Note: the PDK is modified. The flow below ran on IHP SG13G2 with a modified .lib file, in which the cells' delays, pin capacitances and power were randomly rescaled. The results are therefore not those of the original IHP SG13G2. The other PDK files (.lef, .gds, wire RC) are unchanged.

--- config.mk ---
export PLATFORM = ihp-sg13g2
export DESIGN_NAME = seq_restoring_divider
export DESIGN_NICKNAME = d
export VERILOG_FILES = /design/src/rtl/seq_restoring_divider.sv
export SDC_FILE = /design/constraint.sdc
export NUM_CORES = 1
export LEC_CHECK = 0
export BUFFER_PORTS_ARGS = -buffer_cell sg13g2_buf_4
export CORE_ASPECT_RATIO = 1.4
export CORE_MARGIN = 30
export CORE_UTILIZATION = 30
export DETAILED_ROUTE_END_ITERATION = 12
export LIB_FILES = /design/modified/sg13g2_stdcell_typ_1p20V_25C.lib
export PLACE_DENSITY = 0.47
export SKIP_CTS_REPAIR_TIMING = 1
export SLEW_MARGIN = 5
export SYNTH_ARGS = -nofsm -noshare
export SYNTH_HDL_FRONTEND = slang
export SYNTH_SLANG_ARGS = --single-unit
--- constraint.sdc ---
create_clock -name clk -period 2.2 [get_ports clk]
set_input_delay 0.22 -clock clk [delete_from_list [all_inputs] [get_ports clk]]
set_output_delay 0.22 -clock clk [all_outputs]
set_load 0.1 [all_outputs]
--- src/rtl/seq_restoring_divider.sv ---
// seq_restoring_divider: iterative unsigned restoring divider.
// One quotient bit per clock; start/done handshake like the multiplier.
module seq_restoring_divider #(
    parameter int WIDTH = 8
) (
    input  logic             clk,
    input  logic             rst,
    input  logic             start,
    input  logic [WIDTH-1:0] dividend,
    input  logic [WIDTH-1:0] divisor,
    output logic             busy,
    output logic             done,
    output logic [WIDTH-1:0] quotient,
    output logic [WIDTH-1:0] remainder,
    output logic             div_by_zero
);
    localparam int CW = $clog2(WIDTH + 1);

    typedef enum logic {IDLE, ITER} state_t;

    state_t           state, state_n;
    logic [WIDTH:0]   a, a_n, a_sh, t;
    logic [WIDTH-1:0] q, q_n, m, m_n;
    logic [WIDTH-1:0] quot_n, rem_n;
    logic [CW-1:0]    count, count_n;
    logic             done_n, dbz_n;

    assign busy = (state == ITER);

    always_ff @(posedge clk) begin
        if (rst) begin
            state       <= IDLE;
            a           <= '0;
            q           <= '0;
            m           <= '0;
            count       <= '0;
            quotient    <= '0;
            remainder   <= '0;
            done        <= 1'b0;
            div_by_zero <= 1'b0;
        end else begin
            state       <= state_n;
            a           <= a_n;
            q           <= q_n;
            m           <= m_n;
            count       <= count_n;
            quotient    <= quot_n;
            remainder   <= rem_n;
            done        <= done_n;
            div_by_zero <= dbz_n;
        end
    end

    always_comb begin
        state_n = state;
        a_n     = a;
        q_n     = q;
        m_n     = m;
        count_n = count;
        quot_n  = quotient;
        rem_n   = remainder;
        done_n  = 1'b0;
        dbz_n   = div_by_zero;
        // A never exceeds the divisor, so its MSB is zero before the shift
        a_sh    = (a << 1) | (WIDTH + 1)'(q[WIDTH-1]);
        t       = a_sh - {1'b0, m};
        case (state)
            IDLE: begin
                if (start) begin
                    if (divisor != '0) begin
                        a_n     = '0;
                        q_n     = dividend;
                        m_n     = divisor;
                        count_n = CW'(WIDTH);
                        state_n = ITER;
                    end else begin
                        quot_n = '1;
                        rem_n  = dividend;
                        dbz_n  = 1'b1;
                        done_n = 1'b1;
                    end
                end
            end
            ITER: begin
                if (t[WIDTH]) begin
                    a_n = a_sh;
                    q_n = {q[WIDTH-2:0], 1'b0};
                end else begin
                    a_n = t;
                    q_n = {q[WIDTH-2:0], 1'b1};
                end
                count_n = count - CW'(1);
                if (count == CW'(1)) begin
                    quot_n  = q_n;
                    rem_n   = a_n[WIDTH-1:0];
                    dbz_n   = 1'b0;
                    done_n  = 1'b1;
                    state_n = IDLE;
                end
            end
        endcase
    end

endmodule

--- ihp-sg13g2_excerpts/config.mk ---
# Some lines of ihp-sg13g2/config.mk
# A value set with ?= is a default, which the design's own settings replace.
export DONT_USE_CELLS += \
sg13g2_lgcp_1 \
sg13g2_sighold \
sg13g2_slgcp_1 \
sg13g2_dfrbp_2
export CORE_MARGIN ?= 17.5
export PLACE_DENSITY ?= 0.65
export MIN_ROUTING_LAYER    ?= Metal2
export MAX_ROUTING_LAYER    ?= Metal5
--- ihp-sg13g2_excerpts/tech.lef ---
# Some lines of ihp-sg13g2/lef/sg13g2_tech.lef
LAYER Metal1
  TYPE ROUTING ;
  DIRECTION HORIZONTAL ;
  PITCH 0.42 ;
  WIDTH 0.16 ;
END Metal1
LAYER Metal2
  TYPE ROUTING ;
  DIRECTION VERTICAL ;
  PITCH 0.48 ;
  WIDTH 0.20 ;
END Metal2
LAYER Metal3
  TYPE ROUTING ;
  DIRECTION HORIZONTAL ;
  PITCH 0.42 ;
  WIDTH 0.20 ;
END Metal3
LAYER Metal4
  TYPE ROUTING ;
  DIRECTION VERTICAL ;
  PITCH 0.48 ;
  WIDTH 0.20 ;
END Metal4
LAYER Metal5
  TYPE ROUTING ;
  DIRECTION HORIZONTAL ;
  PITCH 0.42 ;
  WIDTH 0.20 ;
END Metal5
# Some lines of ihp-sg13g2/lef/sg13g2_stdcell.lef
SITE CoreSite
  CLASS CORE ;
  SIZE 0.48 BY 3.78 ;
END CoreSite
--- ihp-sg13g2_excerpts/setRC.tcl ---
# Some lines of ihp-sg13g2/setRC.tcl
# kohm/um and pF/um, for estimates until the routed wires are extracted.
set_layer_rc -layer Metal2 -resistance 2.53519E-03 -capacitance 1.69121E-04
set_layer_rc -layer Metal3 -resistance 1.54329E-03 -capacitance 1.82832E-04
set_layer_rc -layer Metal4 -resistance 6.31424E-04 -capacitance 1.66454E-04
set_layer_rc -layer Metal5 -resistance 6.84051E-04 -capacitance 8.57431E-05
set_wire_rc -signal -resistance 2.07259E-03 -capacitance 1.73072E-04
set_wire_rc -clock -resistance 2.48603E-03 -capacitance 1.44812E-04
--- ihp-sg13g2_excerpts/modified/cells.lib ---
/* modified .lib: these are not the original PDK's values */
/* Excerpt of the modified library that the flow read. Cells: for some kinds of gate, the type with
   the most instances after synthesis (run 1). It also covers part of the worst setup path after
   synthesis (run 1). Delay tables are given for some arcs of that path, cut to the rows and columns
   near its slews and loads. Further tables are examples, with their first few index points only.
   Everything else is left out. */
/* /design/modified/sg13g2_stdcell_typ_1p20V_25C.lib (modified) */
library (sg13g2_stdcell_typ_1p20V_25C) {
  delay_model : table_lookup;
  capacitive_load_unit (1,pf);
  leakage_power_unit : "1pW";
  time_unit : "1ns";
  voltage_unit : "1V";
  input_threshold_pct_fall : 50;
  input_threshold_pct_rise : 50;
  nom_voltage : 1.2;
  output_threshold_pct_fall : 50;
  output_threshold_pct_rise : 50;
  slew_lower_threshold_pct_fall : 20;
  slew_lower_threshold_pct_rise : 20;
  slew_upper_threshold_pct_fall : 80;
  slew_upper_threshold_pct_rise : 80;
  power_lut_template (POWER_7x7ds1) {
    variable_1 : input_transition_time;
    variable_2 : total_output_net_capacitance;
  }
  lu_table_template (TIMING_DELAY_7x7ds1) {
    variable_1 : input_net_transition;
    variable_2 : total_output_net_capacitance;
  }
  power_lut_template (passive_POWER_7x1ds1) {
    variable_1 : input_transition_time;
  }
  cell (sg13g2_a21oi_1) {
    area : 9.072;
    cell_leakage_power : 84.713;
    pin (Y) {
      direction : "output";
      function : "!((A1*A2)+B1)";
      timing () {
        related_pin : "A2";
        timing_sense : negative_unate;
        timing_type : combinational;
        cell_rise (TIMING_DELAY_7x7ds1) {
          index_1 ("0.0186, 0.0966");
          index_2 ("0.001, 0.0234");
          values ( \
            "0.0659346, 0.223741", \
            "0.0997494, 0.263564" \
          );
        }
      }
    }
    pin (A1) {
      direction : "input";
      capacitance : 0.00388796;
    }
    pin (A2) {
      direction : "input";
      capacitance : 0.00393384;
    }
    pin (B1) {
      direction : "input";
      capacitance : 0.00371299;
    }
  }
  cell (sg13g2_and2_1) {
    area : 9.072;
    cell_leakage_power : 85.3182;
    pin (X) {
      direction : "output";
      function : "(A*B)";
      timing () {
        related_pin : "A";
        timing_sense : positive_unate;
        timing_type : combinational;
        cell_rise (TIMING_DELAY_7x7ds1) {
          index_1 ("0.0186, 0.0966, 0.174");
          index_2 ("0.001, 0.0234");
          values ( \
            "0.053038, 0.108066", \
            "0.0787898, 0.134596", \
            "0.0956888, 0.152156" \
          );
        }
      }
    }
    pin (A) {
      direction : "input";
      capacitance : 0.00340703;
    }
    pin (B) {
      direction : "input";
      capacitance : 0.0033984;
    }
  }
  cell (sg13g2_buf_1) {
    area : 7.2576;
    cell_leakage_power : 146.722;
    pin (X) {
      direction : "output";
      function : "A";
      timing () {
        related_pin : "A";
        timing_sense : positive_unate;
        timing_type : combinational;
        cell_fall (TIMING_DELAY_7x7ds1) {
          index_1 ("0.0966, 0.174, 0.3294");
          index_2 ("0.0234, 0.039, 0.0648");
          values ( \
            "0.16772, 0.20896, 0.276739", \
            "0.192888, 0.234256, 0.302216", \
            "0.229615, 0.270871, 0.338907" \
          );
        }
      }
    }
    pin (A) {
      direction : "input";
      capacitance : 0.00301031;
    }
  }
  cell (sg13g2_dfrbpq_1) {
    area : 48.9888;
    cell_leakage_power : 530.937;
    pin (Q) {
      direction : "output";
      function : "IQ";
      timing () {
        related_pin : "CLK";
        timing_sense : non_unate;
        timing_type : rising_edge;
        cell_rise (TIMING_DELAY_7x7ds1) {
          index_1 ("0.0186, 0.0966");
          index_2 ("0.108, 0.18, 0.3");
          values ( \
            "0.588606, 0.845545, 1.27358", \
            "0.637604, 0.894707, 1.32358" \
          );
        }
      }
    }
    pin (CLK) {
      direction : "input";
      capacitance : 0.00371137;
      internal_power () {
        rise_power (passive_POWER_7x1ds1) {
          index_1 ("0.0186, 0.0966, 0.174");
          values ( \
            "0.00762229, 0.00735574, 0.00737396" \
          );
        }
      }
    }
    pin (D) {
      direction : "input";
      capacitance : 0.00190229;
    }
    pin (RESET_B) {
      direction : "input";
      capacitance : 0.00681612;
    }
    ff (IQ,IQN) {
      clear : "RESET_B'";
      clocked_on : "CLK";
      next_state : "D";
    }
  }
  cell (sg13g2_inv_1) {
    area : 5.4432;
    cell_leakage_power : 77.4939;
    pin (Y) {
      direction : "output";
      function : "!(A)";
      timing () {
        related_pin : "A";
        timing_sense : negative_unate;
        timing_type : combinational;
        cell_rise (TIMING_DELAY_7x7ds1) {
          index_1 ("0.0186, 0.0966, 0.174");
          index_2 ("0.001, 0.0234, 0.039");
          values ( \
            "0.0158348, 0.0653706, 0.0986655", \
            "0.0306717, 0.0980818, 0.132703", \
            "0.0380837, 0.123993, 0.162652" \
          );
        }
      }
    }
    pin (A) {
      direction : "input";
      capacitance : 0.00378503;
    }
  }
  cell (sg13g2_mux2_1) {
    area : 18.144;
    cell_leakage_power : 280.826;
    pin (X) {
      direction : "output";
      function : "(!S*A0)+(S*A1)";
      timing () {
        related_pin : "A0";
        timing_sense : positive_unate;
        timing_type : combinational;
        cell_rise (TIMING_DELAY_7x7ds1) {
          index_1 ("0.0186, 0.0966");
          index_2 ("0.001, 0.0234, 0.039");
          values ( \
            "0.0668757, 0.126655, 0.16423", \
            "0.0969375, 0.156998, 0.194655" \
          );
        }
      }
    }
    pin (A0) {
      direction : "input";
      capacitance : 0.00342008;
    }
    pin (A1) {
      direction : "input";
      capacitance : 0.00354807;
    }
    pin (S) {
      direction : "input";
      capacitance : 0.00621188;
    }
  }
  cell (sg13g2_nand2_1) {
    area : 7.2576;
    cell_leakage_power : 49.5598;
    pin (Y) {
      direction : "output";
      function : "!(A*B)";
      timing () {
        related_pin : "B";
        timing_sense : negative_unate;
        timing_type : combinational;
        cell_fall (TIMING_DELAY_7x7ds1) {
          index_1 ("0.0966, 0.174, 0.3294");
          index_2 ("0.001, 0.0234, 0.039");
          values ( \
            "0.0686486, 0.189819, 0.263957", \
            "0.0850669, 0.225813, 0.303602", \
            "0.106183, 0.284724, 0.372248" \
          );
        }
      }
      internal_power () {
        related_pin : "B";
        rise_power (POWER_7x7ds1) {
          index_1 ("0.0186, 0.0966");
          index_2 ("0.001, 0.0234, 0.039");
          values ( \
            "0.00159206, 0.00171248, 0.00169234", \
            "0.00146756, 0.00160138, 0.00160562" \
          );
        }
      }
    }
    pin (A) {
      direction : "input";
      capacitance : 0.00279935;
    }
    pin (B) {
      direction : "input";
      capacitance : 0.00288878;
    }
  }
  cell (sg13g2_nor2_1) {
    area : 7.2576;
    cell_leakage_power : 97.8497;
    pin (Y) {
      direction : "output";
      function : "!(A+B)";
      internal_power () {
        related_pin : "B";
        rise_power (POWER_7x7ds1) {
          index_1 ("0.0186, 0.0966");
          index_2 ("0.001, 0.0234");
          values ( \
            "0.00167468, 0.00198792", \
            "0.00161214, 0.00179802" \
          );
        }
      }
    }
    pin (A) {
      direction : "input";
      capacitance : 0.00392248;
    }
    pin (B) {
      direction : "input";
      capacitance : 0.00376559;
    }
  }
  cell (sg13g2_nor2b_1) {
    area : 9.072;
    pin (Y) {
      direction : "output";
      function : "!(A+!B_N)";
      timing () {
        related_pin : "A";
        timing_sense : negative_unate;
        timing_type : combinational;
        cell_fall (TIMING_DELAY_7x7ds1) {
          index_1 ("0.3294, 0.6408, 1.263");
          index_2 ("0.001, 0.0234, 0.039");
          values ( \
            "0.0563826, 0.16855, 0.215077", \
            "0.0715197, 0.230225, 0.293613", \
            "0.0893529, 0.31519, 0.40628" \
          );
        }
      }
    }
    pin (A) {
      direction : "input";
      capacitance : 0.00377129;
    }
    pin (B_N) {
      direction : "input";
      capacitance : 0.00292305;
    }
  }
  cell (sg13g2_o21ai_1) {
    area : 9.072;
    cell_leakage_power : 87.3816;
    pin (Y) {
      direction : "output";
      function : "!((A1+A2)*B1)";
      timing () {
        related_pin : "A1";
        timing_sense : negative_unate;
        timing_type : combinational;
        cell_rise (TIMING_DELAY_7x7ds1) {
          index_1 ("0.0186, 0.0966");
          index_2 ("0.001, 0.0234, 0.039");
          values ( \
            "0.0501311, 0.16772, 0.248238", \
            "0.0715112, 0.192024, 0.272754" \
          );
        }
      }
    }
    pin (A1) {
      direction : "input";
      capacitance : 0.00468645;
    }
    pin (A2) {
      direction : "input";
      capacitance : 0.00464343;
    }
    pin (B1) {
      direction : "input";
      capacitance : 0.00446139;
    }
  }
  cell (sg13g2_or4_1) {
    area : 14.5152;
    cell_leakage_power : 106.734;
    pin (X) {
      direction : "output";
      function : "(A+B+C+D)";
      timing () {
        related_pin : "A";
        timing_sense : positive_unate;
        timing_type : combinational;
        cell_rise (TIMING_DELAY_7x7ds1) {
          index_1 ("0.0186, 0.0966, 0.174");
          index_2 ("0.001, 0.0234");
          values ( \
            "0.0776825, 0.15777", \
            "0.127224, 0.207136", \
            "0.161459, 0.24279" \
          );
        }
      }
    }
    pin (A) {
      direction : "input";
      capacitance : 0.00328657;
    }
    pin (B) {
      direction : "input";
      capacitance : 0.00317138;
    }
    pin (C) {
      direction : "input";
      capacitance : 0.00312978;
    }
    pin (D) {
      direction : "input";
      capacitance : 0.00302551;
    }
  }
  cell (sg13g2_tiehi) {
    area : 7.2576;
    cell_leakage_power : 72.5826;
    pin (L_HI) {
      direction : "output";
      function : "1";
    }
  }
  cell (sg13g2_xnor2_1) {
    area : 14.5152;
    cell_leakage_power : 245.406;
    pin (Y) {
      direction : "output";
      function : "!(A^B)";
      timing () {
        related_pin : "A";
        timing_sense : non_unate;
        timing_type : combinational;
        cell_rise (TIMING_DELAY_7x7ds1) {
          index_1 ("0.0186, 0.0966, 0.174");
          index_2 ("0.001, 0.0234, 0.039");
          values ( \
            "0.0582038, 0.199464, 0.295691", \
            "0.0876734, 0.233884, 0.330501", \
            "0.105981, 0.263613, 0.361064" \
          );
        }
      }
    }
    pin (A) {
      direction : "input";
      capacitance : 0.00640884;
    }
    pin (B) {
      direction : "input";
      capacitance : 0.00580067;
    }
  }
}
(results with the modified .lib)
After elaboration in Yosys (flattened, before gate mapping)
Cells that the tools add are included.
{"block": "totals", "reg_bits": 47, "inputBits": 19, "output_inout_bits": 19, "wordCells": 53}
{"block": "op_classes", "add_sub_neg": 2, "eq_ne": 5, "muxes": 31, "bitwise": 2, "reduce_logical": 4}
{"op": "8-bit two-way mux", "n": 11}
{"op": "8-bit one-hot mux with 2 select lines", "n": 4}
{"op": "1-bit two-way mux", "n": 10}
{"op": "9-bit by 1-bit OR with 9-bit output", "n": 1}
{"op": "9-bit by 8-bit subtractor with 9-bit output", "n": 1}
{"op": "4-bit two-way mux", "n": 2}
{"op": "4-bit one-hot mux with 2 select lines", "n": 1}
{"op": "8-bit nonzero test", "n": 1}
{"op": "2-bit inequality test, second input constant", "n": 3}
{"op": "1-bit one-hot mux with 2 select lines", "n": 3}
{"op": "3-bit AND reduction", "n": 2}
{"op": "4-bit by 1-bit equality test with 1-bit output, second input constant", "n": 1}
{"op": "4-bit by 1-bit subtractor with 4-bit output, second input constant", "n": 1}
{"op": "2-bit by 1-bit inequality test with 1-bit output, second input constant", "n": 1}
{"op": "2-bit AND reduction", "n": 1}
{"op": "1-bit inverter", "n": 1}

Longest topological paths before layout
Gate-level depths: netlist (run 1).
{"block": "logic_depth", "ltp_word": 5, "mapped_depth": 9, "ltp_nobuf": 8}

Least setup slack after synthesis (run 1)
OpenSTA, ideal clock, no wires.
{"block": "synth_path", "path_kind": "flip-flop to flip-flop", "from": "register state, in the netlist busy", "to": "register m[5]", "setup_ns": 0.173, "arrival_ns": 1.517, "required_time_ns": 2.027, "setup_slack_ns": 0.510, "path_stages_with_launch": 7, "n_path_buf": 2, "synth_period_minus_slack_ns": 1.690, "path_cell_list": "dfrbpq_1 > nor2b_1 > buf_1 > nand2_1 > buf_1 > nand2_1 > a21oi_1"}
{"block": "synth_via", "elab_chain_cells": 2}
{"element": "start: declaration", "line": "21", "text": "state_t state, state_n;"}
{"element": "start signal: assignment", "line": "42", "text": "state <= state_n;"}
{"element": "1-bit inverter (no line)"}
{"element": "3-bit AND reduction (no line)"}
{"element": "end signal: assignment", "line": "45", "text": "m <= m_n;"}
{"element": "end: declaration", "line": "23", "text": "logic [WIDTH-1:0] q, q_n, m, m_n;"}
No other way between the ends.
A chain may end at the register's enable or synchronous reset.

Worst setup path in the final report (run 1)
{"block": "layout_path", "from": "register m[1]", "to": "register remainder[3]"}
{"block": "layout_via", "elab_chain_cells": 4}
{"element": "9-bit by 8-bit subtractor with 9-bit output", "line": "66", "text": "t = a_sh - {1'b0, m};"}
{"element": "8-bit two-way mux", "line": "85", "text": "if (t[WIDTH]) begin"}
{"element": "8-bit two-way mux", "line": "93", "text": "if (count == CW'(1)) begin"}
{"element": "8-bit one-hot mux with 2 select lines", "line": "67", "text": "case (state)"}
{"element": "end signal: assignment", "line": "48", "text": "remainder <= rem_n;"}
{"element": "end: declaration", "line": "14", "text": "output logic [WIDTH-1:0] remainder,"}
No other way between the ends. The select of a mux whose other input is x is not followed.

The excerpt's cells in the synthesized netlist (run 1)
{"lib_cell": "dfrbpq_1", "n": 47, "total_area_um2": 2302.5}
{"lib_cell": "nand2_1", "n": 40, "total_area_um2": 290.3}
{"lib_cell": "nor2_1", "n": 40, "total_area_um2": 290.3}
{"lib_cell": "o21ai_1", "n": 27, "total_area_um2": 244.9}
{"lib_cell": "a21oi_1", "n": 23, "total_area_um2": 208.7}
{"lib_cell": "buf_1", "n": 15, "total_area_um2": 108.9}
{"lib_cell": "nor2b_1", "n": 14, "total_area_um2": 127.0}
{"lib_cell": "inv_1", "n": 11, "total_area_um2": 59.9}
{"lib_cell": "xnor2_1", "n": 10, "total_area_um2": 145.2}
{"lib_cell": "and2_1", "n": 2, "total_area_um2": 18.1}
{"lib_cell": "mux2_1", "n": 1, "total_area_um2": 18.1}
{"lib_cell": "or4_1", "n": 1, "total_area_um2": 14.5}
{"lib_cell": "tiehi", "n": 1, "total_area_um2": 7.3}
{"lib_cell": "other types (18)", "n": 59, "total_area_um2": 709.4}
{"lib_cell": "total", "n": 291, "total_area_um2": 4545.0}

Cell delays on the worst setup path before layout (run 1)
OpenSTA, ideal clock, no wires.
{"block": "synth_launch", "path_kind": "flip-flop to flip-flop", "launch_clk_at_ns": 0.0000}
{"lib_cell": "dfrbpq_1", "arc": "CLK -> Q", "edge_in_out": "rise -> rise", "input_transition_ns": 0.0000, "fanout": 9, "load_cap_pF": 0.1263, "arc_delay_ns": 0.6422, "out_arrival_ns": 0.6422}
{"lib_cell": "nor2b_1", "arc": "A -> Y", "edge_in_out": "rise -> fall", "input_transition_ns": 0.6654, "fanout": 2, "load_cap_pF": 0.0064, "arc_delay_ns": 0.1110, "out_arrival_ns": 0.7531}
{"lib_cell": "buf_1", "arc": "A -> X", "edge_in_out": "fall -> fall", "input_transition_ns": 0.0978, "fanout": 10, "load_cap_pF": 0.0300, "arc_delay_ns": 0.1855, "out_arrival_ns": 0.9386}
{"lib_cell": "nand2_1", "arc": "A -> Y", "edge_in_out": "fall -> rise", "input_transition_ns": 0.1178, "fanout": 7, "load_cap_pF": 0.0211, "arc_delay_ns": 0.1487, "out_arrival_ns": 1.0872}
{"lib_cell": "buf_1", "arc": "A -> X", "edge_in_out": "rise -> rise", "input_transition_ns": 0.1298, "fanout": 10, "load_cap_pF": 0.0371, "arc_delay_ns": 0.2323, "out_arrival_ns": 1.3195}
{"lib_cell": "nand2_1", "arc": "B -> Y", "edge_in_out": "rise -> fall", "input_transition_ns": 0.1882, "fanout": 1, "load_cap_pF": 0.0039, "arc_delay_ns": 0.1055, "out_arrival_ns": 1.4250}
{"lib_cell": "a21oi_1", "arc": "A2 -> Y", "edge_in_out": "fall -> rise", "input_transition_ns": 0.0630, "fanout": 1, "load_cap_pF": 0.0019, "arc_delay_ns": 0.0916, "out_arrival_ns": 1.5166}
{"block": "synth_path_end", "arrival_ns": 1.5166, "required_time_ns": 2.0269, "setup_slack_ns": 0.5103}

(results with the modified .lib)
==> results of run 1 <==
-- where the power goes --
group	switching (uW)	internal [uW]
registers	26.7	834
clock network	260	178
logic	173	68.9
-- metrics by stage --
step	hold WS [ns]	util	total power (uW)	instance area, sq um	cells
CTS	0.166	0.379	1560	5640	387
global placement	0.360	0.364	1110	5420	377
floorplan	0.340	-	1040	4880	337
detailed placement	0.358	0.364	1110	5420	377
finish	0.184	0.379	1540	5640	387
global route	0.162	0.379	1620	5640	387
-- flip-flops by register name, summed over array words and instances (netlist names) --
| register | cells |
|---|---|
| count | 4 |
| m | 8 |
| a | 8 |
| busy | 1 |
| remainder | 8 |
| q | 8 |
| done | 1 |
| div_by_zero | 1 |
| quotient | 8 |
-- cell families (layout without fill, tap and decap cells) --
logic type / after synthesis / count (layout) / synth area share
AND/OR/NAND/NOR: 134 / 134 / 0.249
flip-flops: 47 / 47 / 0.507
multiplexers: 1 / 1 / 0.00399
XOR/XNOR: 13 / 13 / 0.0415
buffers and inverters: 27 / 77 / 0.0423
other: 1 / 47 / 0.00160
AO/OA/AOI/OAI: 68 / 68 / 0.155
-- layer usage --
layer,vias to the layer above,wire length (um),GRT usage
Metal3,13,3760,0.0606
Metal5,-,5,0
Metal1,1184,-,-
Metal4,3,37,0
Metal2,918,5640,0.110
-- worst min-delay path by stage --
stage	from	to	slack, ns	cells past startpoint
2_1_floorplan	dividend[1]	q[1]	0.34	2
3_3_place_gp	q[6]	q[6]	0.36	2
3_5_place_dp	q[6]	q[6]	0.36	2
4_1_cts	dividend[6]	q[6]	0.17	3
5_1_grt	dividend[4]	q[4]	0.16	3
6_report	dividend[5]	q[5]	0.18	3
-- synth_stat cells --
| master | n | area (sq um) |
|---|---|---|
| nand3_1 | 4 | 36.3 |
| o21ai_1 | 27 | 245 |
| and3_2 | 1 | 12.7 |
| nor4_1 | 10 | 109 |
| or4_1 | 1 | 14.5 |
| a21oi_1 | 23 | 209 |
| xor2_1 | 3 | 43.5 |
| nand2b_2 | 1 | 14.5 |
| nor2b_2 | 1 | 12.7 |
| inv_1 | 11 | 59.9 |
| nand2b_1 | 6 | 54.4 |
| tiehi | 1 | 7.26 |
| xnor2_1 | 10 | 145 |
| nand3b_1 | 2 | 25.4 |
| or2_2 | 1 | 10.9 |
| buf_1 | 15 | 109 |
| a221oi_1 | 12 | 174 |
| and2_1 | 2 | 18.1 |
| nand2_1 | 40 | 290 |
| nor4_2 | 1 | 21.8 |
| or2_1 | 1 | 9.07 |
| dfrbpq_1 | 47 | 2300 |
| mux2_1 | 1 | 18.1 |
| a21o_1 | 4 | 50.8 |
| nor2_1 | 40 | 290 |
| a21oi_2 | 1 | 14.5 |
| a22oi_1 | 1 | 10.8 |
| buf_8 | 1 | 23.6 |
| and3_1 | 1 | 12.7 |
| nor3_1 | 8 | 72.6 |
| nor2b_1 | 14 | 127 |
-- final cells by class --
class / count / area (sq um) / share of cell area
repair buffers: 56 / 677 / 0.120
inverters: 11 / 59.9 / 0.0106
clock inverters: 1 / 5.44 / 0.000965
multi-input cells: 216 / 2040 / 0.362
tie cells: 47 / 341 / 0.0605
flip-flops and latches: 47 / 2300 / 0.408
clock buffers: 9 / 212 / 0.0376
-- worst max-delay path: stages (launching register included) --
cell and delay, ns:
dfrbpq_1 0.26, nand2b_2 0.16, a221oi_1 0.21, o21ai_1 0.17, o21ai_1 0.15, a21oi_2 0.21
nor3_1 0.14, xnor2_1 0.13, a221oi_1 0.21
==> reports/results.ini, run 1 <==
[routing]
drt-initial-drc-count=94
drt_pass1_iterations=4
viasPerCell=5.47
ant_nets=0
wire_per_inst_um=24.4
vias=2118
drc=0
wirelength_um=9440

[layout]
area_growth_pct=24.1
final_cell_mix=47 x dfrbpq_1, 47 x tiehi, 40 x nor2_1, 40 x nand2_1, 37 x buf_4
drive_above_1_share=0.137
diodes=0
nFillCells=988
finalNetCount=407

[clocking]
ctsHtreeMaxLevel=3
clock_path_buffers=2
clk_pin_slew_ns=0.04
clockRootBuffer=buf_8
tritoncts_num_sinks=47
cts_buffers=9
clock_latency_ns=0.23
cts_tree=done

[grt]
grt-ovfl-total=0
grt_pass1_wl_um=15200
antenna_found_initial=0
grt_start_max_net_pins=9
grtUsageTotal=0.0413
grt_pass1_vias=2279

[place]
place_hpwl_um=7730
place_ws_ns=0.372
port_buffers=37
gp_congestion=0.497

[setup_path]
reg2reg_slack_ns=0.37
required_ns=2.24
critical_path_class=reg2reg
worstReg2RegEnd=remainder[3]
ff2ff_path_depth=8
worstSetupStartpointType=register
r2r-start=m[1]
critPathLaunch=m[1]
crit_path_end_kind=register
worstPathArrival_ns=1.87
crit_fanout=7
cp-endpoint=remainder[3]

[floorplanning]
tap_cells=0
core_area_sq_um=14900
row_count=38
initial_core_util=0.305
die_w_um=164
die_area_sq_um=33700
pin_count=38
die_h_um=206

[sta]
min_period_over_period=0.833
rsz0062_at_grt=false
layout_setup_ws_ns=0.368
worstMarginPinSlew_ns=0.282
fin_tns_setup_ns=0
setup_viol=0
finClkSkew_ns=0.00319
clock.fmax_mhz=546
min_period_ns=1.83
final_max_slew_viol_count=0
hold_violations=0
maxSlewHeadroom=0.888
drv_fanout=0

[worst_hold_path]
min_path_type=in2reg

[job]
drv_cap=0

[yosys]
postSynthAreaPerCell_sq_um=15.6
synth-seq-cells=47
syn_area_sq_um=4550
seq_area_frac_synth=0.507
syn_inst=291
synth_cell_types=31
yosys_warnings=1

[power]
ir_worst_vdd_uv=2400
power_leakage_uw=0.735
power_density_nw_per_um2=273

[status]
status=finished clean

No activity file was read; power rests on OpenSTA's default activity.
==> run 2, diff against run 1 <==
==> constraint.sdc (replaced) <==
create_clock -name clk -period 1.7 [get_ports clk]
set_input_delay 0.17 -clock clk [delete_from_list [all_inputs] [get_ports clk]]
set_output_delay 0.17 -clock clk [all_outputs]
set_load 0.1 [all_outputs]
(results with the modified .lib)
==> run 2 against run 1 <==
Compared with the run above:
- critical path depth grew 1
- design area up 6.3%
- the run now ends with negative setup slack unresolved
- critical path type unchanged
- sequential power is 28% higher
- via count rose by 5.2%
- clock skew hardly changed
- global-route usage rose by 0.14 points
- setup slack got worse by 0.45 ns
- combinational power is 53% higher
- hold slack worse by 0.054 ns
==> reports/results.ini, run 2 (synthesized netlist as in run 1, its figures left out) <==
[place]
placed_cell_area_sq_um=5660
place_hpwl_um=8320
gp_congestion=0.499
dp_cells=408
port_buffers=37

[layout]
final_common_cell=buf_1
fin_area_sq_um=6000
diodes=0
nFillCells=965
finalNetCount=448
drive_above_1_share=0.154
area_growth_pct=31.9
final_cell_mix=53 x buf_1, 47 x tiehi, 46 x dfrbpq_1
fin_cells=428

[routing]
wirelength_um=10100
ant_nets=0
drt_pass1_iterations=4
wire_per_inst_um=23.6
drc=0
viasPerCell=5.21
drt-initial-drc-count=80
vias=2229

[setup_path]
worstSetupStartpointType=register
path_cells=nand2b_2 -> a221oi_1 -> o21ai_1 -> o21ai_1 -> buf_1 -> and3_2 -> nor3_1 -> xnor2_1 -> a221oi_1
cpPeakStageDelay_ns=0.25
critPathLaunch=m[1]
r2r-start=m[1]
critPathBufInv=1
required_ns=1.75
cp_top_family=compound AO/OA/AOI/OAI gates
crit_path_top_delay_cell=dfrbpq_2
critical_path_class=reg2reg
crit_path_end_kind=register
crit_fanout=7
worstPathArrival_ns=1.83

[clocking]
ctsHtreeMaxLevel=3
clock_path_buffers=2
cts_tree=done
clock_latency_ns=0.23
cts_buffers=9
clk_pin_slew_ns=0.04
tritoncts_num_sinks=47
clockRootBuffer=buf_8

[grt]
grt_start_max_net_pins=9
grt_pass1_vias=2416
grt_pass1_wl_um=15900
grtUsageTotal=0.0428
antenna_found_initial=0
grt-ovfl-total=0

[job]
drv_cap=0

[floorplanning]
die_area_sq_um=33700
initial_core_util=0.305
row_count=38
tap_cells=0
pin_count=38
core_area_sq_um=14900
die_w_um=164
die_h_um=206

[sta]
rsz0062_at_grt=true
finClkSkew_ns=0.00349
fin_tns_setup_ns=-0.825
min_period_over_period=1.05
hold_violations=0
maxSlewHeadroom=0.894
final_max_slew_viol_count=0
min_period_ns=1.78
clock.fmax_mhz=562
setup_viol=15
hold_slack_ns=0.130
drv_fanout=0
layout_setup_ws_ns=-0.0786
worstMarginPinSlew_ns=0.265

[power]
power_leakage_uw=0.709
power_density_nw_per_um2=343
ir_worst_vdd_uv=4210

[worst_hold_path]
hp-start=dividend[2]
min_path_type=in2reg

[status]
violations=negative setup slack
status=finished with violations

==> run 2: cell count changes in the layout (fill, tap and decap cells not counted), sizes merged <==
cell  previous run  this run
buf             65       106
==> run 2: path summary, 6_finish.rpt <==
| path | end | slack, ns | depth (start not counted) |
|---|---|---|---|
| worst min register to register | q[3] | 0.38 | 2 |
| worst max-delay path | remainder[4] | -0.08 | 9 |
| worst min-delay path | q[2] | 0.13 | 3 |
| worst max register to register | remainder[4] | -0.08 | 9 |
==> run 2: routing by layer <==
metal | vias to the layer above | wire length [um] | global-route usage
Metal5 | - | 0 | 0
Metal4 | 0 | 45 | 0
Metal3 | 16 | 3820 | 0.0598
Metal2 | 949 | 6220 | 0.117
Metal1 | 1264 | - | -
==> run 2: where the power goes <==
group          internal, uW  switching (uW)  total [uW]
logic                   110             261         371
clock network           231             350         582
registers              1080            25.6        1100
==> run 2: through the flow <==
stage          power, uW  worst slack [ns]  utilization
2_1_floorplan       1350            0.0103            -
3_3_place_gp        1470           -0.0264        0.380
3_5_place_dp        1470           -0.0884        0.380
4_1_cts             2050            -0.104        0.395
5_1_grt             2160            -0.259        0.403
6_report            2060           -0.0786        0.403
==> run 2: area by class of cell <==
type | count | area, sq um | share of cell area
clock buffer | 9 | 212 | 0.0354
clock inverter | 1 | 5.44 | 0.000908
inverter | 11 | 59.9 | 0.00998
multi-input combinational | 216 | 2080 | 0.347
sequential | 47 | 2300 | 0.384
tie | 47 | 341 | 0.0569
timing repair buffer | 97 | 991 | 0.165
==> run 2: worst reg2reg max path: cells and delay by family (launching register included) <==
kind / cells / stage delay [ns]
flops: 1 / 0.25
simple gates: 3 / 0.38
buf+inv: 1 / 0.13
xor+xnor: 1 / 0.15
compound gates: 4 / 0.70
==> run 3, diff against run 2 <==
--- a/config.mk
+++ b/config.mk
@@ -5,8 +5,9 @@
 export SDC_FILE = /design/constraint.sdc
 export NUM_CORES = 1
 export LEC_CHECK = 0
+export ABC_AREA = 1
 export BUFFER_PORTS_ARGS = -buffer_cell sg13g2_buf_4
-export CORE_ASPECT_RATIO = 1.4
+export CORE_ASPECT_RATIO = 0.7
 export CORE_MARGIN = 30
 export CORE_UTILIZATION = 30
 export DETAILED_ROUTE_END_ITERATION = 12
(results with the modified .lib)
==> run 3 against run 2 <==
Compared with the run above:
- the flow still finishes with violations (negative setup slack)
- wire length rose by 1.2%
- critical path depth rose by 13
- flip-flop and latch count did not move
- count of clock-buffer cells in the layout rose by 6
- setup slack improved by 0.050 ns
- design area rose by 3.8%
- register-to-register slack improved by 0.05 ns
- critical path type unchanged
- highest routed layer unchanged
==> reports/results.ini, run 3 <==
[setup_path]
r2r-start=m[1]
ff2ff_path_depth=22
critical_path_class=reg2reg
path_cells=inv_2 -> nor2_2 -> o21ai_1 -> inv_1 -> nor2b_2 -> nor2b_2 -> nor2b_2 -> nor2b_2 -> nor2b_2 -> nor2b_2 -> nor2b_2 -> nor2b_2 -> nor2b_2 -> o21ai_1 -> nor2b_1 -> nor2b_1 -> nor2_2 -> buf_8 -> inv_8 -> nor3_2 -> nor3_2 -> nor2b_1
crit_fanout=7
critPathBufInv=4
required_ns=1.78
cpPeakStageDelay_ns=0.25
crit_path_top_delay_cell=dfrbpq_2
cpMostUsedCell=nor2b_2
crit_path_end_kind=register
cp_top_family=simple AND/OR/NAND/NOR gates
worstSetupStartpointType=register
reg2reg_slack_ns=-0.03
worstReg2RegEnd=remainder[6]
worstPathArrival_ns=1.81

[status]
violations=negative setup slack
status=finished with violations

[routing]
drt-initial-drc-count=112
drc=0
ant_nets=0
wirelength_um=10200
viasPerCell=5.17
wire_per_inst_um=23.2
vias=2275
drt_pass1_iterations=4

[grt]
grtUsageTotal=0.0401
grt_use_metal3=0.0824
grt_use_metal2=0.0766
grt-ovfl-total=0
grt_pass1_wl_um=15000
grt_start_max_net_pins=9
antenna_found_initial=0
grt_busiest_layer=Metal3
grt_pass1_vias=2393
grt_use_metal4=0

[sta]
finClkSkew_ns=0.00530
min_period_over_period=1.02
min_period_ns=1.73
clock.fmax_mhz=579
fin_tns_setup_ns=-0.0918
layout_setup_ws_ns=-0.0281
worstMarginPinSlew_ns=0.311
setup_viol=7
final_max_slew_viol_count=0
maxSlewHeadroom=0.876
drv_fanout=0
rsz0062_at_grt=true
hold_violations=0

[place]
place_hpwl_um=8130
port_buffers=37
placed_cell_area_sq_um=5760
gp_congestion=0.494

[layout]
finalNetCount=454
drive_above_1_share=0.234
final_cell_mix=51 x buf_1, 47 x tiehi, 41 x dfrbpq_1
final_common_cell=buf_1
fin_area_sq_um=6230
area_growth_pct=35.7
diodes=0
nFillCells=982

[yosys]
synth_cell_types=26
synth.most_common_cell=dfrbpq_1
seq_area_frac_synth=0.502
yosys-top-cells-area=dfrbpq_1 50%, o21ai_1 5.5%, nor2_1 4.7%, inv_1 4.6%, a21oi_1 4.4%
syn_area_sq_um=4590
synth_top_cell_by_area=dfrbpq_1
yosys_warnings=1
synth_commonest_cells=47 x dfrbpq_1, 39 x inv_1, 30 x nor2_1, 28 x o21ai_1, 22 x a21oi_1
postSynthAreaPerCell_sq_um=15.2
synth-seq-cells=47
netlist.area_leader.share=0.502
syn_inst=302
yosys_most_used_dff=dfrbpq_1

[floorplanning]
initial_core_util=0.305
core_area_sq_um=15000
row_count=27
die_area_sq_um=34000
pin_count=38
die_w_um=208
tap_cells=0
die_h_um=163

[clocking]
cts_buffers=9
ctsHtreeMaxLevel=3
clockRootBuffer=buf_8
clock_latency_ns=0.24
clock_path_buffers=2
tritoncts_num_sinks=47
clk_pin_slew_ns=0.04
cts_tree=done

[worst_hold_path]
hp-start=divisor[6]
holdPathEnd=m[6]
hold_path_depth=3
min_path_type=in2reg

[power]
power_leakage_uw=0.709
ir_worst_vdd_uv=6320
power_density_nw_per_um2=363

[job]
drv_cap=0

run 3: changes by cell type after synthesis, sizes merged, moves of 4 or more:
cell / before / now
nor2b: 15 / 31
nor3: 8 / 26
xnor2: 10 / 5
nand3: 4 / 9
nor2: 40 / 34
nand2: 40 / 15
inv: 11 / 42
a221oi: 12 / 8
nor4: 11 / 6
run 3: power by group:
| group | internal, uW | switching (uW) |
|---|---|---|
| clock | 254 | 367 |
| sequential | 1090 | 37.3 |
| combinational | 149 | 359 |
| total | 1490 | 764 |
run 3: worst max-delay path by stage:
stage               slack (ns)  from           end  cells past startpoint
floorplan                 0.11  m[0]          a[1]                     22
global placement         -0.06  m[2]  remainder[6]                     18
detailed placement        -0.1  m[2]  remainder[6]                     18
CTS                      -0.13  m[2]  remainder[6]                     18
global route             -0.15  m[3]          a[6]                     17
finish                   -0.03  m[1]  remainder[6]                     22
run 3: cells by family (layout without fill, tap and decap cells):
family,after synthesis,after routing,share of synthesized area
AOI/OAI and AO/OA,64,64,0.141
other,1,47,0.00158
DFF,47,47,0.502
xor gates and xnor gates,6,6,0.0190
and+or+nand+nor,129,129,0.263
buffers and inverters,55,147,0.0736
run 3: metrics by stage:
stage / std cells / total power (uW) / setup slack, ns / hold slack [ns] / util
4_1_cts: 434 / 2240 / -0.130 / 0.121 / 0.401
3_5_place_dp: 418 / 1600 / -0.0993 / 0.383 / 0.383
2_1_floorplan: 348 / 1450 / 0.111 / 0.289 / -
3_3_place_gp: 418 / 1600 / -0.0595 / 0.377 / 0.383
5_1_grt: 440 / 2380 / -0.147 / 0.122 / 0.414
6_report: 440 / 2260 / -0.0281 / 0.137 / 0.414
run 3: layout make-up:
class | instances | area, sq um | share of cell area
repair buffers | 89 | 982 | 0.158
inverters | 42 | 249 | 0.0399
tie cells | 47 | 341 | 0.0548
clock inverters | 1 | 5.44 | 0.000874
clock buffers | 15 | 256 | 0.0411
multi-input cells | 199 | 2080 | 0.334
flip-flops and latches | 47 | 2310 | 0.372
run 3: layer usage:
metal | up-vias | wire (um)
Metal1 | 1269 | -
Metal2 | 988 | 4640
Metal3 | 18 | 5490
Metal4 | 0 | 76
Metal5 | - | 0
run 3: worst reg2reg max path: stages (launching register included):
cell	delay, ns
dfrbpq_2	0.25
inv_2	0.04
nor2_2	0.06
o21ai_1	0.07
inv_1	0.04
nor2b_2	0.03
nor2b_2	0.05
nor2b_2	0.04
nor2b_2	0.05
nor2b_2	0.04
nor2b_2	0.06
nor2b_2	0.04
nor2b_2	0.05
nor2b_2	0.04
o21ai_1	0.09
nor2b_1	0.10
nor2b_1	0.04
nor2_2	0.07
buf_8	0.13
inv_8	0.04
nor3_2	0.14
nor3_2	0.07
nor2b_1	0.04
